$ cat config.mk
export PLATFORM = asap7
export DESIGN_NAME = spi_master_multi_mode
export DESIGN_NICKNAME = d
export VERILOG_FILES = /design/src/rtl/spi_multi_pkg.sv /design/src/rtl/spi_half_tick.sv /design/src/rtl/spi_master_multi_mode.sv
export SDC_FILE = /design/constraint.sdc
export NUM_CORES = 1
export LEC_CHECK = 0
export ABC_AREA = 1
export BUFFER_PORTS_ARGS = -buffer_cell BUFx4_ASAP7_75t_R
export CAP_MARGIN = 20
export CORE_ASPECT_RATIO = 2
export CORE_MARGIN = 1
export CORE_UTILIZATION = 53
export CORNER = TC
export CTS_BUF_LIST = BUFx4_ASAP7_75t_R
export DETAILED_ROUTE_END_ITERATION = 10
export MAX_ROUTING_LAYER = M5
export PLACE_DENSITY = 0.78
export SLEW_MARGIN = 15
export SYNTH_ARGS = -nofsm -noshare
export SYNTH_HDL_FRONTEND = slang
export SYNTH_SLANG_ARGS = --single-unit
$ cat constraint.sdc
# times in ps, capacitances in fF
create_clock -name sclk_common -period 700 [get_ports sclk_common]
set_input_delay 140 -clock sclk_common [delete_from_list [all_inputs] [get_ports sclk_common]]
set_output_delay 140 -clock sclk_common [all_outputs]
set_load 1 [all_outputs]
$ cat src/rtl/spi_multi_pkg.sv
// Shared definitions for spi_master_multi_mode: FSM encoding, MODE_VEC field
// indices and the per-byte half-period counter width.
package spi_multi_pkg;

  typedef enum logic [2:0] {
    ST_IDLE,
    ST_PREP,
    ST_SETUP,
    ST_SHIFT,
    ST_NEXT,
    ST_HOLD,
    ST_GAP
  } state_e;

  localparam int CPOL_IDX      = 1;
  localparam int CPHA_IDX      = 0;
  localparam int BIT_CNT_W     = 4;
  localparam int HALF_PER_BYTE = 16;

endpackage

$ cat src/rtl/spi_half_tick.sv
// SCLK half-period timebase: down-counter that pulses tick_o for one cycle
// every CLK_DIV cycles; restart_i reloads it so the next tick is CLK_DIV away.
module spi_half_tick #(
  parameter int CLK_DIV = 2
) (
  input  logic sclk_common,
  input  logic n_rst,
  input  logic restart_i,
  output logic tick_o
);

  localparam int CW = (CLK_DIV > 1) ? $clog2(CLK_DIV) : 1;
  localparam logic [CW-1:0] RELOAD = CW'(CLK_DIV - 1);

  logic [CW-1:0] cnt_q;

  always_ff @(posedge sclk_common or negedge n_rst) begin
    if (!n_rst) begin
      cnt_q <= RELOAD;
    end else if (restart_i || (cnt_q == '0)) begin
      cnt_q <= RELOAD;
    end else begin
      cnt_q <= cnt_q - CW'(1);
    end
  end

  assign tick_o = (cnt_q == '0) && !restart_i;

endmodule

$ cat src/rtl/spi_master_multi_mode.sv
// Multi-slave SPI master with per-slave CPOL/CPHA and explicit frame boundaries.
// Define SPI_3WIRE_EN for half-duplex operation on sdio_i/sdio_o/sdio_oe.
module spi_master_multi_mode
  import spi_multi_pkg::*;
#(
  parameter int                    N_SLAVES = 3,
  parameter int                    SLV_W    = 4,
  parameter logic [2*N_SLAVES-1:0] MODE_VEC = '0,
  parameter int                    CLK_DIV  = 2,
  parameter int                    CS_SETUP = 1,
  parameter int                    CS_HOLD  = 1,
  parameter int                    CS_GAP   = 2,
  parameter int                    SWAP_BIT = 8
) (
  input  logic                sclk_common,
  input  logic                n_rst,
  input  logic [7:0]          m_data,
  input  logic [SLV_W-1:0]    m_slave,
  input  logic                m_last,
  input  logic                m_valid,
  output logic                m_ready,
  output logic [7:0]          s_data,
  output logic [SLV_W-1:0]    s_slave,
  output logic                s_last,
  output logic                s_valid,
  output logic                err,
  output logic                busy,
  output logic [N_SLAVES-1:0] n_cs_bus,
  output logic                sclk,
  output logic                mosi,
`ifdef SPI_3WIRE_EN
  input  logic                sdio_i,
  output logic                sdio_o,
  output logic                sdio_oe,
`endif
  input  logic                miso
);

  localparam logic [SLV_W:0] N_SLV = (SLV_W + 1)'(N_SLAVES);

  state_e                 state_q;
  logic [SLV_W-1:0]       slv_q, s_slave_q;
  logic                   cpha_q, last_q, samp_q;
  logic [7:0]             sh_q, s_data_q;
  logic [BIT_CNT_W-1:0]   hp_q;
  logic [7:0]             cnt_q;
  logic                   sclk_q, mosi_q, s_last_q, s_valid_q, err_q;
  logic [N_SLAVES-1:0]    ncs_q;
  logic                   accept, bad_slv, tick, rx_in;
  logic [1:0]             mode_sel;
  logic [7:0]             rx_byte;
  logic [1:0]             mode_tab [2**SLV_W];

  for (genvar i = 0; i < 2**SLV_W; i++) begin : g_mode
    if (i < N_SLAVES) begin : g_on
      assign mode_tab[i] = MODE_VEC[2*i +: 2];
    end else begin : g_off
      assign mode_tab[i] = 2'b00;
    end
  end

  assign m_ready  = (state_q == ST_IDLE) || (state_q == ST_NEXT);
  assign busy     = (state_q != ST_IDLE);
  assign accept   = m_valid && m_ready;
  assign bad_slv  = ({1'b0, m_slave} >= N_SLV);
  assign mode_sel = mode_tab[m_slave];
  assign rx_byte  = {sh_q[6:0], cpha_q ? rx_in : samp_q};

  spi_half_tick #(.CLK_DIV(CLK_DIV)) u_tick (
    .sclk_common(sclk_common),
    .n_rst      (n_rst),
    .restart_i  (accept),
    .tick_o     (tick)
  );

`ifdef SPI_3WIRE_EN
  localparam int FB_W = $clog2(SWAP_BIT + 1);
  logic [FB_W-1:0] fb_q;
  logic            oe_q;
  logic            unused_miso;
  assign rx_in       = sdio_i;
  assign mosi        = 1'b0;
  assign sdio_o      = mosi_q;
  assign sdio_oe     = oe_q;
  assign unused_miso = miso;
`else
  logic unused_swap;
  assign rx_in       = miso;
  assign mosi        = mosi_q;
  assign unused_swap = ^SWAP_BIT;
`endif

  always_ff @(posedge sclk_common or negedge n_rst) begin
    if (!n_rst) begin
      state_q   <= ST_IDLE;
      slv_q     <= '0;
      cpha_q    <= 1'b0;
      last_q    <= 1'b0;
      samp_q    <= 1'b0;
      sh_q      <= '0;
      hp_q      <= '0;
      cnt_q     <= '0;
      sclk_q    <= MODE_VEC[CPOL_IDX];
      mosi_q    <= 1'b0;
      ncs_q     <= '1;
      s_data_q  <= '0;
      s_slave_q <= '0;
      s_last_q  <= 1'b0;
      s_valid_q <= 1'b0;
      err_q     <= 1'b0;
`ifdef SPI_3WIRE_EN
      fb_q      <= '0;
      oe_q      <= 1'b0;
`endif
    end else begin
      s_valid_q <= 1'b0;
      err_q     <= 1'b0;
      case (state_q)
        ST_IDLE: if (m_valid) begin
          if (bad_slv) begin
            err_q <= 1'b1;
          end else begin
            slv_q   <= m_slave;
            cpha_q  <= mode_sel[CPHA_IDX];
            sclk_q  <= mode_sel[CPOL_IDX];
            sh_q    <= m_data;
            last_q  <= m_last;
            state_q <= ST_PREP;
          end
        end
        ST_PREP: if (tick) begin
          ncs_q   <= ~(N_SLAVES'(1) << slv_q);
          if (!cpha_q) mosi_q <= sh_q[7];
          cnt_q   <= 8'(CS_SETUP - 1);
          state_q <= ST_SETUP;
`ifdef SPI_3WIRE_EN
          fb_q    <= '0;
          oe_q    <= 1'b1;
`endif
        end
        ST_SETUP: if (tick) begin
          if (cnt_q == 8'd0) begin
            hp_q    <= '0;
            state_q <= ST_SHIFT;
          end else begin
            cnt_q <= cnt_q - 8'd1;
          end
        end
        ST_SHIFT: if (tick) begin
          sclk_q <= ~sclk_q;
          hp_q   <= hp_q + BIT_CNT_W'(1);
          // even half-period index = leading edge, odd = trailing edge
          if (!hp_q[0]) begin
            if (cpha_q) mosi_q <= sh_q[7];
            else        samp_q <= rx_in;
          end else begin
            sh_q <= rx_byte;
            if (!cpha_q) mosi_q <= sh_q[6];
`ifdef SPI_3WIRE_EN
            if (fb_q == FB_W'(SWAP_BIT - 1)) oe_q <= 1'b0;
            if (fb_q != FB_W'(SWAP_BIT))     fb_q <= fb_q + FB_W'(1);
`endif
          end
          if (hp_q == BIT_CNT_W'(HALF_PER_BYTE - 1)) begin
            s_valid_q <= 1'b1;
            s_data_q  <= rx_byte;
            s_slave_q <= slv_q;
            s_last_q  <= last_q;
            cnt_q     <= 8'(CS_HOLD - 1);
            state_q   <= last_q ? ST_HOLD : ST_NEXT;
          end
        end
        ST_NEXT: if (m_valid) begin
          sh_q    <= m_data;
          last_q  <= m_last;
          hp_q    <= '0;
          if (!cpha_q) mosi_q <= m_data[7];
          state_q <= ST_SHIFT;
        end
        ST_HOLD: if (tick) begin
          if (cnt_q == 8'd0) begin
            ncs_q   <= '1;
            cnt_q   <= 8'(CS_GAP - 1);
            state_q <= ST_GAP;
`ifdef SPI_3WIRE_EN
            oe_q    <= 1'b0;
`endif
          end else begin
            cnt_q <= cnt_q - 8'd1;
          end
        end
        ST_GAP: if (tick) begin
          if (cnt_q == 8'd0) state_q <= ST_IDLE;
          else               cnt_q   <= cnt_q - 8'd1;
        end
        default: state_q <= ST_IDLE;
      endcase
    end
  end

  assign s_data   = s_data_q;
  assign s_slave  = s_slave_q;
  assign s_last   = s_last_q;
  assign s_valid  = s_valid_q;
  assign err      = err_q;
  assign n_cs_bus = ncs_q;
  assign sclk     = sclk_q;

endmodule

* After elaboration in Yosys (flattened, before gate mapping) *
Memories as Yosys holds them, arrays and structs flattened.
Cells that the tools add are included.

cells by class
  shift-type cells = 1
  equal/unequal tests = 26
  order comparisons = 2
  reductions and logical operators = 27
  bitwise logic cells = 7
  $add $sub $neg = 3
  muxes and demuxes = 64

operators with widths
  operator               count
  $mux W8                12
  $mux W3                15
  $ne A2 B2 Y1 const B   16
  $pmux W8 S4            1
  $pmux W8 S3            1
  $mux W1                23
  $pmux W3 S7            1
  $mux W4                4
  $reduce_and A4 Y1      4
  $pmux W4 S3            1
  $reduce_and A12 Y1     1
  $reduce_bool A3 Y1     4
  $eq A3 B3 Y1 const B   3
  $logic_not A8 Y1       1
  $reduce_and A8 Y1      1
  $sub A8 B1 Y8 const B  1
  $reduce_and A7 Y1      1
  $eq A3 B2 Y1 const B   2
  $ne A3 B3 Y1 const B   2
  $pmux W3 S2            1
  $reduce_and A3 Y1      2
  $reduce_and A6 Y1      1
  $reduce_bool A2 Y1     3
  $ge A5 B5 Y1 const B   1
  other kinds (20)       28

word-level totals
  ROM bits = 32
  output and inout bits = 22
  register bits after elaboration = 51
  word-level logic and storage cells = 148
  memories = 1

memory list
  name             depth  bits a word  read ports  clocked after memory_dff  wr ports  RTL line                     RTL
  (no name shown)  16     2            1           0                         0         spi_master_multi_mode.sv:66  assign mode_sel = mode_tab[m_slave];

* Longest topological paths before layout *
Gate-level depths: netlist (run 1).

  word-level depth = 7
  depth in mapped cells = 9

* By module *
From an unflattened synthesis (run 1), not the netlist that was laid out.

unflattened totals
  cell total of the unflattened synthesis = 338
  area total of the unflattened synthesis = 44.615 um^2

modules (own cells, without submodules)
  module                 area each (um^2)  instances  cells each  sequential area each (um^2)
  spi_master_multi_mode  43.784            1          332         18.575
  spi_half_tick          0.831             1          6           0.379

* Least setup slack after synthesis (run 1) *
OpenSTA, ideal clock, no wires.

  path kind = in2reg
  start point = in m_valid
  end point = reg s_data_q[7], in the netlist s_data[7]
  arrival = 325.3 ps
  path buffers = 1
  cell stages on the path = 8
  path slack = 355.9 ps
  data required time = 681.2 ps
  cell sequence = INVx1 OAI21x1 INVx4 NAND2x2 NOR2x2 BUFx6f NAND2x1 OA21x2

between the ends
  cells in the longest elaborated chain, start to end = 4

ends and longest elaborated chain
  element                      RTL line                      RTL
  start: declaration           spi_master_multi_mode.sv:20   input logic m_valid,
  $logic_and A1 B1 Y1          spi_master_multi_mode.sv:64   assign accept = m_valid && m_ready;
  $logic_not A1 Y1             spi_half_tick.sv:27           assign tick_o = (cnt_q == '0) && !restart_i;
  $logic_and A1 B1 Y1          spi_half_tick.sv:27
  $reduce_and A3 Y1 (no line)  --
  end signal: assignment       spi_master_multi_mode.sv:166  s_data_q <= rx_byte;
  end: declaration             spi_master_multi_mode.sv:44   logic [7:0] sh_q, s_data_q;

No other way between the ends.
A chain may end at the register's enable or synchronous reset.

* Worst setup path in the final report (run 1) *
  start point = reg state_q[1]
  end point = out busy

between the ends
  cells in the longest elaborated chain, start to end = 1

ends and longest elaborated chain
  element                   RTL line                      RTL
  start: declaration        spi_master_multi_mode.sv:41   state_e state_q;
  start signal: assignment  spi_master_multi_mode.sv:170  state_q <= last_q ? ST_HOLD : ST_NEXT;
  $reduce_bool A3 Y1        spi_master_multi_mode.sv:63   assign busy = (state_q != ST_IDLE);
  end: declaration          spi_master_multi_mode.sv:27   output logic busy,

No other way between the ends.

==> results.py, run 1 <==
metrics = {
    "critical_path": {
        "timing.critical_path.cells": "NAND2x2 > NOR2x1 > INVx1 > BUFx4",
        "crit_type": "reg2out",
        "crit_required_ps": 560,
        "timing.critical_path.to_type": "output pin",
        "delay_contributed_by_the_slowest_stage_of_the_critical_path_ps": 97,
        "timing.critical_path.arrival_ps": 272,
        "worstSetupStartpointType": "flop",
        "worstPathMaxFanout": 6,
        "worst_r2r_end": "cnt_q[5]",
        "regToRegSetupSlack_ps": 333,
        "worst_path_max_delay_cell": "DFFASRHQNx1_ASAP7_75t_R",
        "r2r-start": "state_q[2]",
        "path_depth_of_the_worst_reg2reg_path": 6,
    },
    "sta": {
        "min_period_over_period_pct": 58.9,
        "report.final.hold_viol_count": 0,
        "drv_slew": 0,
        "timing.max_slew.rel_slack_pct": 58.0,
        "totalNegativeSetupSlack_ps": 0,
        "timing.clock.skew_ps": 4.55,
        "worstMarginPinSlew_ps": 134,
        "max_freq_mhz": 2430,
        "timing.final.setup_violations": 0,
        "fin_crit_ps": 412,
        "rsz0062_at_grt": "no",
    },
    "die": {
        "io_pins": 39,
        "dieHeight_um": 15.1,
        "initial_core_util_pct": 54.3,
        "chipWidth_um": 8.56,
        "core_area_sq_um": 84.0,
        "row_count": 48,
        "die_area_sq_um": 129,
    },
    "cells_and_area": {
        "fillerInstances": 443,
        "mostFrequentLayoutCells": "INVx1_ASAP7_75t_R (54), NAND2x1_ASAP7_75t_R (52), DFFASRHQNx1_ASAP7_75t_R (50), TIEHIx1_ASAP7_75t_R (50), BUFx4_ASAP7_75t_R (43)",
        "area.growth.synth_to_final_pct": 18.7,
        "multi_input_comb_area_sq_um": 22.9,
        "antennaDiodeCount": 0,
        "area.sequential_sq_um": 19.0,
        "post_layout_nonfiller_instances": 510,
        "layout.cells.most_common": "INVx1_ASAP7_75t_R",
        "post_route_cells_drive_above_1_share_pct": 21.5,
        "num-nets-final": 430,
        "fin_util_pct": 64.4,
    },
    "status": {
        "outcome": "complete, no violations",
    },
    "power_and_ir_drop": {
        "powerDensity_mw_per_mm2": 8290,
        "leakage_power_total_nw": 35.8,
        "vdd_ir_drop_max_mv": 2.16,
    },
    "route": {
        "routedWlPerCell_um": 1.48,
        "drt_iter0_drc": 46,
        "totalWireLength_um": 756,
        "postRouteAntennaNets": 0,
        "routed_via_density": 5.72,
        "detailedRoute.firstPassIterationCount": 3,
        "vias": 2916,
        "drc": 0,
    },
    "logic_synthesis": {
        "post_synth_num_cell_types": 30,
        "synth_area_leader_cell": "DFFASRHQNx1_ASAP7_75t_R",
        "synth_cells": 329,
        "netlist.area_leader.share_pct": 41.6,
        "yosys_warnings": 1,
        "yosys_register_bits": 50,
        "register_area_share_after_synthesis_pct": 41.6,
        "synth_area_leaders": "DFFASRHQNx1_ASAP7_75t_R (42%), OAI21x1_ASAP7_75t_R (11%), NAND2x1_ASAP7_75t_R (10%), NAND3x1_ASAP7_75t_R (6.3%), INVx1_ASAP7_75t_R (5.2%)",
        "post_synth_instance_area_sq_um": 45.6,
        "synth_area_per_cell_sq_um": 0.138,
    },
    "grt": {
        "global_route_wire_length_before_repair_mm": 1.26,
        "grt_pass1_vias": 2772,
        "grt_util_all_layers_pct": 9.68,
        "maximum_number_of_pins_on_one_net_before_global_route_repair": 51,
        "grt_remaining_overflow": 0,
    },
    "placement": {
        "finalWeightedCongestion": 0.531,
        "post-place-cells": 502,
        "io_buffer_count": 38,
        "detailed_place_hpwl_um": 589,
    },
    "clock_tree": {
        "ctsHoldBuffers": 0,
        "cts_sinks": 50,
        "clock-root-buffer": "BUFx4_ASAP7_75t_R",
        "post-cts-setup-buffer-count": 0,
        "insertion_delay_ps": 59,
        "cts_max_level": 2,
        "cts_made_buffers": 5,
        "worst_setup_hold_path_clk_slew_ps": 30,
        "cts_resized": 0,
        "cts_max_path_buffers": 2,
        "tritoncts": "done",
    },
    "worst_hold_path": {
        "hold_start": "sclk",
        "hold_class": "reg2reg",
        "hold_end": "sclk",
        "holdPathStages": 1,
    },
    "job": {
        "cap_violations": 0,
    },
}
[report_power, final]
group / switching [mW] / leakage, nW / internal, mW / total, mW
Clock: 0.0283 / 0.878 / 0.0150 / 0.0433
Sequential: 0.0328 / 8.20 / 0.114 / 0.147
Combinational: 0.154 / 26.7 / 0.103 / 0.258
[stage by stage]
| stage | setup slack [ps] | hold WS, ps | power [mW] | cell area (sq um) |
|---|---|---|---|---|
| after floorplan | 356 | 54.8 | 0.369 | 47.7 |
| after global placement | 311 | 57.0 | 0.402 | 53.3 |
| after detailed placement | 302 | 58.0 | 0.407 | 53.3 |
| after CTS | 286 | 57.3 | 0.450 | 54.1 |
| after global routing | 276 | 59.0 | 0.465 | 54.1 |
| final | 288 | 57.3 | 0.448 | 54.1 |
[final cells by class]
class / instances / area share (%)
Clock inverter: 3 / 0.458
Inverter: 56 / 4.69
Sequential cell: 50 / 35.1
Clock buffer: 5 / 0.944
Multi-Input combinational cell: 212 / 42.4
Tap cell: 96 / 5.18
Timing Repair Buffer: 38 / 7.17
Tie cell: 50 / 4.05
[critical path, delay by kind of cell (launching register included)]
kind,cells,cell delay (ps)
flip-flops,1,97
AND/OR/NAND/NOR,2,70
buffers and inverters,2,46
[cell usage after synthesis]
master	number
AND2x2_ASAP7_75t_R	8
AND2x4_ASAP7_75t_R	1
AND3x1_ASAP7_75t_R	4
AND4x1_ASAP7_75t_R	3
AO21x1_ASAP7_75t_R	18
AOI21x1_ASAP7_75t_R	4
AOI221x1_ASAP7_75t_R	1
AOI22x1_ASAP7_75t_R	2
BUFx2_ASAP7_75t_R	4
BUFx3_ASAP7_75t_R	1
BUFx4f_ASAP7_75t_R	1
BUFx6f_ASAP7_75t_R	4
DFFASRHQNx1_ASAP7_75t_R	50
INVx1_ASAP7_75t_R	54
INVx4_ASAP7_75t_R	2
NAND2x1_ASAP7_75t_R	52
NAND2x2_ASAP7_75t_R	3
NAND3x1_ASAP7_75t_R	18
NAND3x2_ASAP7_75t_R	1
NOR2x1_ASAP7_75t_R	22
NOR2x2_ASAP7_75t_R	2
NOR3x1_ASAP7_75t_R	1
NOR3x2_ASAP7_75t_R	1
OA21x2_ASAP7_75t_R	19
OAI21x1_ASAP7_75t_R	42
OR2x2_ASAP7_75t_R	1
OR3x1_ASAP7_75t_R	4
TIEHIx1_ASAP7_75t_R	1
XNOR2x2_ASAP7_75t_R	1
XOR2x2_ASAP7_75t_R	4
[cell families after synthesis]
kind of cell	Yosys count	share of synthesized area, %
AO/OA/AOI/OAI	86	20.6
XOR/XNOR	5	1.76
buffers and inverters	66	7.94
flip-flops	50	41.6
other	1	0.0960
AND/OR/NAND/NOR	121	28.0
[worst max path at each step]
| stage | start | to | slack, ps | cells past startpoint |
|---|---|---|---|---|
| final | state_q[1] | busy | 288 | 4 |
| after global placement | m_valid | s_data[5] | 311 | 8 |
| after detailed placement | m_valid | s_data[5] | 302 | 8 |
| after global routing | state_q[1] | busy | 276 | 4 |
| after CTS | state_q[1] | busy | 286 | 4 |
| after floorplan | m_valid | s_data[7] | 356 | 8 |
[flip-flops by register name (all words and copies together), names as in the netlist]
name          count
cnt_q             8
err               1
hp_q              4
last_q            1
mosi              1
n_cs_bus          3
s_data            8
s_last            1
s_slave           4
s_valid           1
samp_q            1
sclk              1
sh_q              8
slv_q             4
state_q           3
u_tick.cnt_q      1
[routing by layer]
layer | GRT usage [%] | vias up | wire [um]
M7 | - | - | 0
M4 | 1.71 | 18 | 46
M3 | 15.8 | 121 | 395
M6 | - | 0 | 0
M1 | - | 1161 | -
M5 | 2.65 | 0 | 24
M2 | 15.9 | 1616 | 290
Note: power is estimated with default switching activity, not from simulation.
==> run 2: changes to the inputs <==
==> constraint.sdc (replaced) <==
# times in ps, capacitances in fF
create_clock -name sclk_common -period 386 [get_ports sclk_common]
set_input_delay 77.2 -clock sclk_common [delete_from_list [all_inputs] [get_ports sclk_common]]
set_output_delay 77.2 -clock sclk_common [all_outputs]
set_load 1 [all_outputs]
==> run 2 against run 1 <==
Flip-flop and latch count did not move; largest cell class unchanged; largest power group unchanged; count of clock-buffer cells in the layout did not move; clock power rose by 89%; cell area rose by 0.78%; combinational power rose by 82%; die area did not move; critical endpoint unchanged; total power rose by 82%; core utilization rose by 0.50 points; clock skew fell by 0.53 ps; register-to-register slack got worse by 280 ps; routed wire length rose by 1.6%.
==> results.py, run 2 (synthesis results as in run 1) <==
metrics = {
    "die": {
        "row_count": 48,
        "core_area_sq_um": 84.0,
        "io_pins": 39,
        "initial_core_util_pct": 54.3,
        "die_area_sq_um": 129,
        "chipWidth_um": 8.56,
        "dieHeight_um": 15.1,
    },
    "grt": {
        "grt_remaining_overflow": 0,
        "maximum_number_of_pins_on_one_net_before_global_route_repair": 51,
        "global_route_wire_length_before_repair_mm": 1.30,
        "grt_util_all_layers_pct": 9.97,
        "grt_pass1_vias": 2834,
    },
    "sta": {
        "worstMarginPinSlew_ps": 126,
        "timing.clock.skew_ps": 4.02,
        "drv_slew": 0,
        "totalNegativeSetupSlack_ps": 0,
        "max_freq_mhz": 2860,
        "rsz0062_at_grt": "no",
        "fin_crit_ps": 350,
        "min_period_over_period_pct": 90.7,
        "timing.max_slew.rel_slack_pct": 60.5,
        "report.final.hold_viol_count": 0,
        "timing.final.setup_violations": 0,
    },
    "critical_path": {
        "crit_type": "reg2out",
        "timing.critical_path.arrival_ps": 273,
        "worstPathMaxFanout": 6,
        "timing.critical_path.to_type": "output pin",
        "crit_required_ps": 309,
        "regToRegSetupSlack_ps": 55,
        "worstSetupStartpointType": "flop",
        "path_depth_of_the_worst_reg2reg_path": 7,
    },
    "clock_tree": {
        "cts_max_path_buffers": 2,
        "ctsHoldBuffers": 0,
        "tritoncts": "done",
        "post-cts-setup-buffer-count": 0,
        "cts_made_buffers": 5,
        "cts_sinks": 50,
        "insertion_delay_ps": 59,
        "worst_setup_hold_path_clk_slew_ps": 31,
        "clock-root-buffer": "BUFx4_ASAP7_75t_R",
        "cts_resized": 0,
        "cts_max_level": 2,
    },
    "route": {
        "detailedRoute.firstPassIterationCount": 3,
        "totalWireLength_um": 768,
        "routedWlPerCell_um": 1.50,
        "postRouteAntennaNets": 0,
        "vias": 2922,
        "routed_via_density": 5.71,
        "drt_iter0_drc": 45,
        "drc": 0,
    },
    "power_and_ir_drop": {
        "vdd_ir_drop_max_mv": 3.29,
        "fin_total_pwr_mw": 0.818,
        "leakage_power_total_nw": 36.1,
        "powerDensity_mw_per_mm2": 15000,
    },
    "worst_hold_path": {
        "hold_class": "in2async",
    },
    "cells_and_area": {
        "antennaDiodeCount": 0,
        "layout.cells.most_common": "INVx1_ASAP7_75t_R",
        "post_layout_nonfiller_instances": 512,
        "num-nets-final": 432,
        "mostFrequentLayoutCells": "INVx1_ASAP7_75t_R (54), NAND2x1_ASAP7_75t_R (52), DFFASRHQNx1_ASAP7_75t_R (50), TIEHIx1_ASAP7_75t_R (50), BUFx4_ASAP7_75t_R (43)",
        "fillerInstances": 446,
        "post_route_cells_drive_above_1_share_pct": 21.9,
        "area.growth.synth_to_final_pct": 19.6,
    },
    "job": {
        "cap_violations": 0,
    },
    "placement": {
        "io_buffer_count": 38,
        "post-place-cells": 504,
        "detailed_place_hpwl_um": 603,
        "finalWeightedCongestion": 0.530,
    },
    "status": {
        "outcome": "complete, no violations",
    },
}
-- run 2: cell type report --
class                      instances  area, sq um  area share, %
inverter                          56         2.54           4.66
clock inverter                     3        0.496          0.910
timing repair buffer              40         4.05           7.44
multi-input combinational        212         22.9           42.1
tap                               96         2.80           5.14
tie                               50         2.19           4.01
clock buffer                       5        0.510          0.937
sequential                        50         19.0           34.8
-- run 2: layer usage --
metal  up-vias  wire length [um]  track usage [%]
M5           0                25             2.75
M6           0                 0                -
M2        1620               275             15.3
M1        1164                 -                -
M4          18                53             1.90
M7           -                 0                -
M3         120               414             17.0
-- run 2: critical path, cell delays in order, from the launching register on --
cell and delay (ps):
DFFASRHQNx1_ASAP7_75t_R 97, NAND2x2_ASAP7_75t_R 41, NOR2x1_ASAP7_75t_R 28, INVx1_ASAP7_75t_R 19, BUFx4_ASAP7_75t_R 27
-- run 2: worst paths after layout --
kind	endpoint	from
max in group asynchronous	n_cs_bus[0]	n_rst
max reg2reg	s_data[2]	state_q[1]
max	busy	state_q[1]
min reg2reg	sh_q[7]	sh_q[7]
min in group sclk_common	samp_q	miso
min	s_data[4]	n_rst
-- run 2: where the power goes --
part	total (mW)	switching [mW]	internal, mW
Sequential	0.267	0.0596	0.207
Combinational	0.469	0.280	0.190
Clock	0.0817	0.0535	0.0282
-- run 2: through the flow --
stage / hold slack, ps / cell area [sq um] / setup WS (ps) / util (%)
floorplan: 50.5 / 47.7 / 93.8 / -
global placement: 56.7 / 53.5 / 63.7 / 63.7
detailed placement: 57.9 / 53.5 / 54.4 / 63.7
CTS: 35.3 / 54.5 / 35.6 / 64.9
global route: 31.4 / 54.5 / 22.6 / 64.9
finish: 32.8 / 54.5 / 36.0 / 64.9
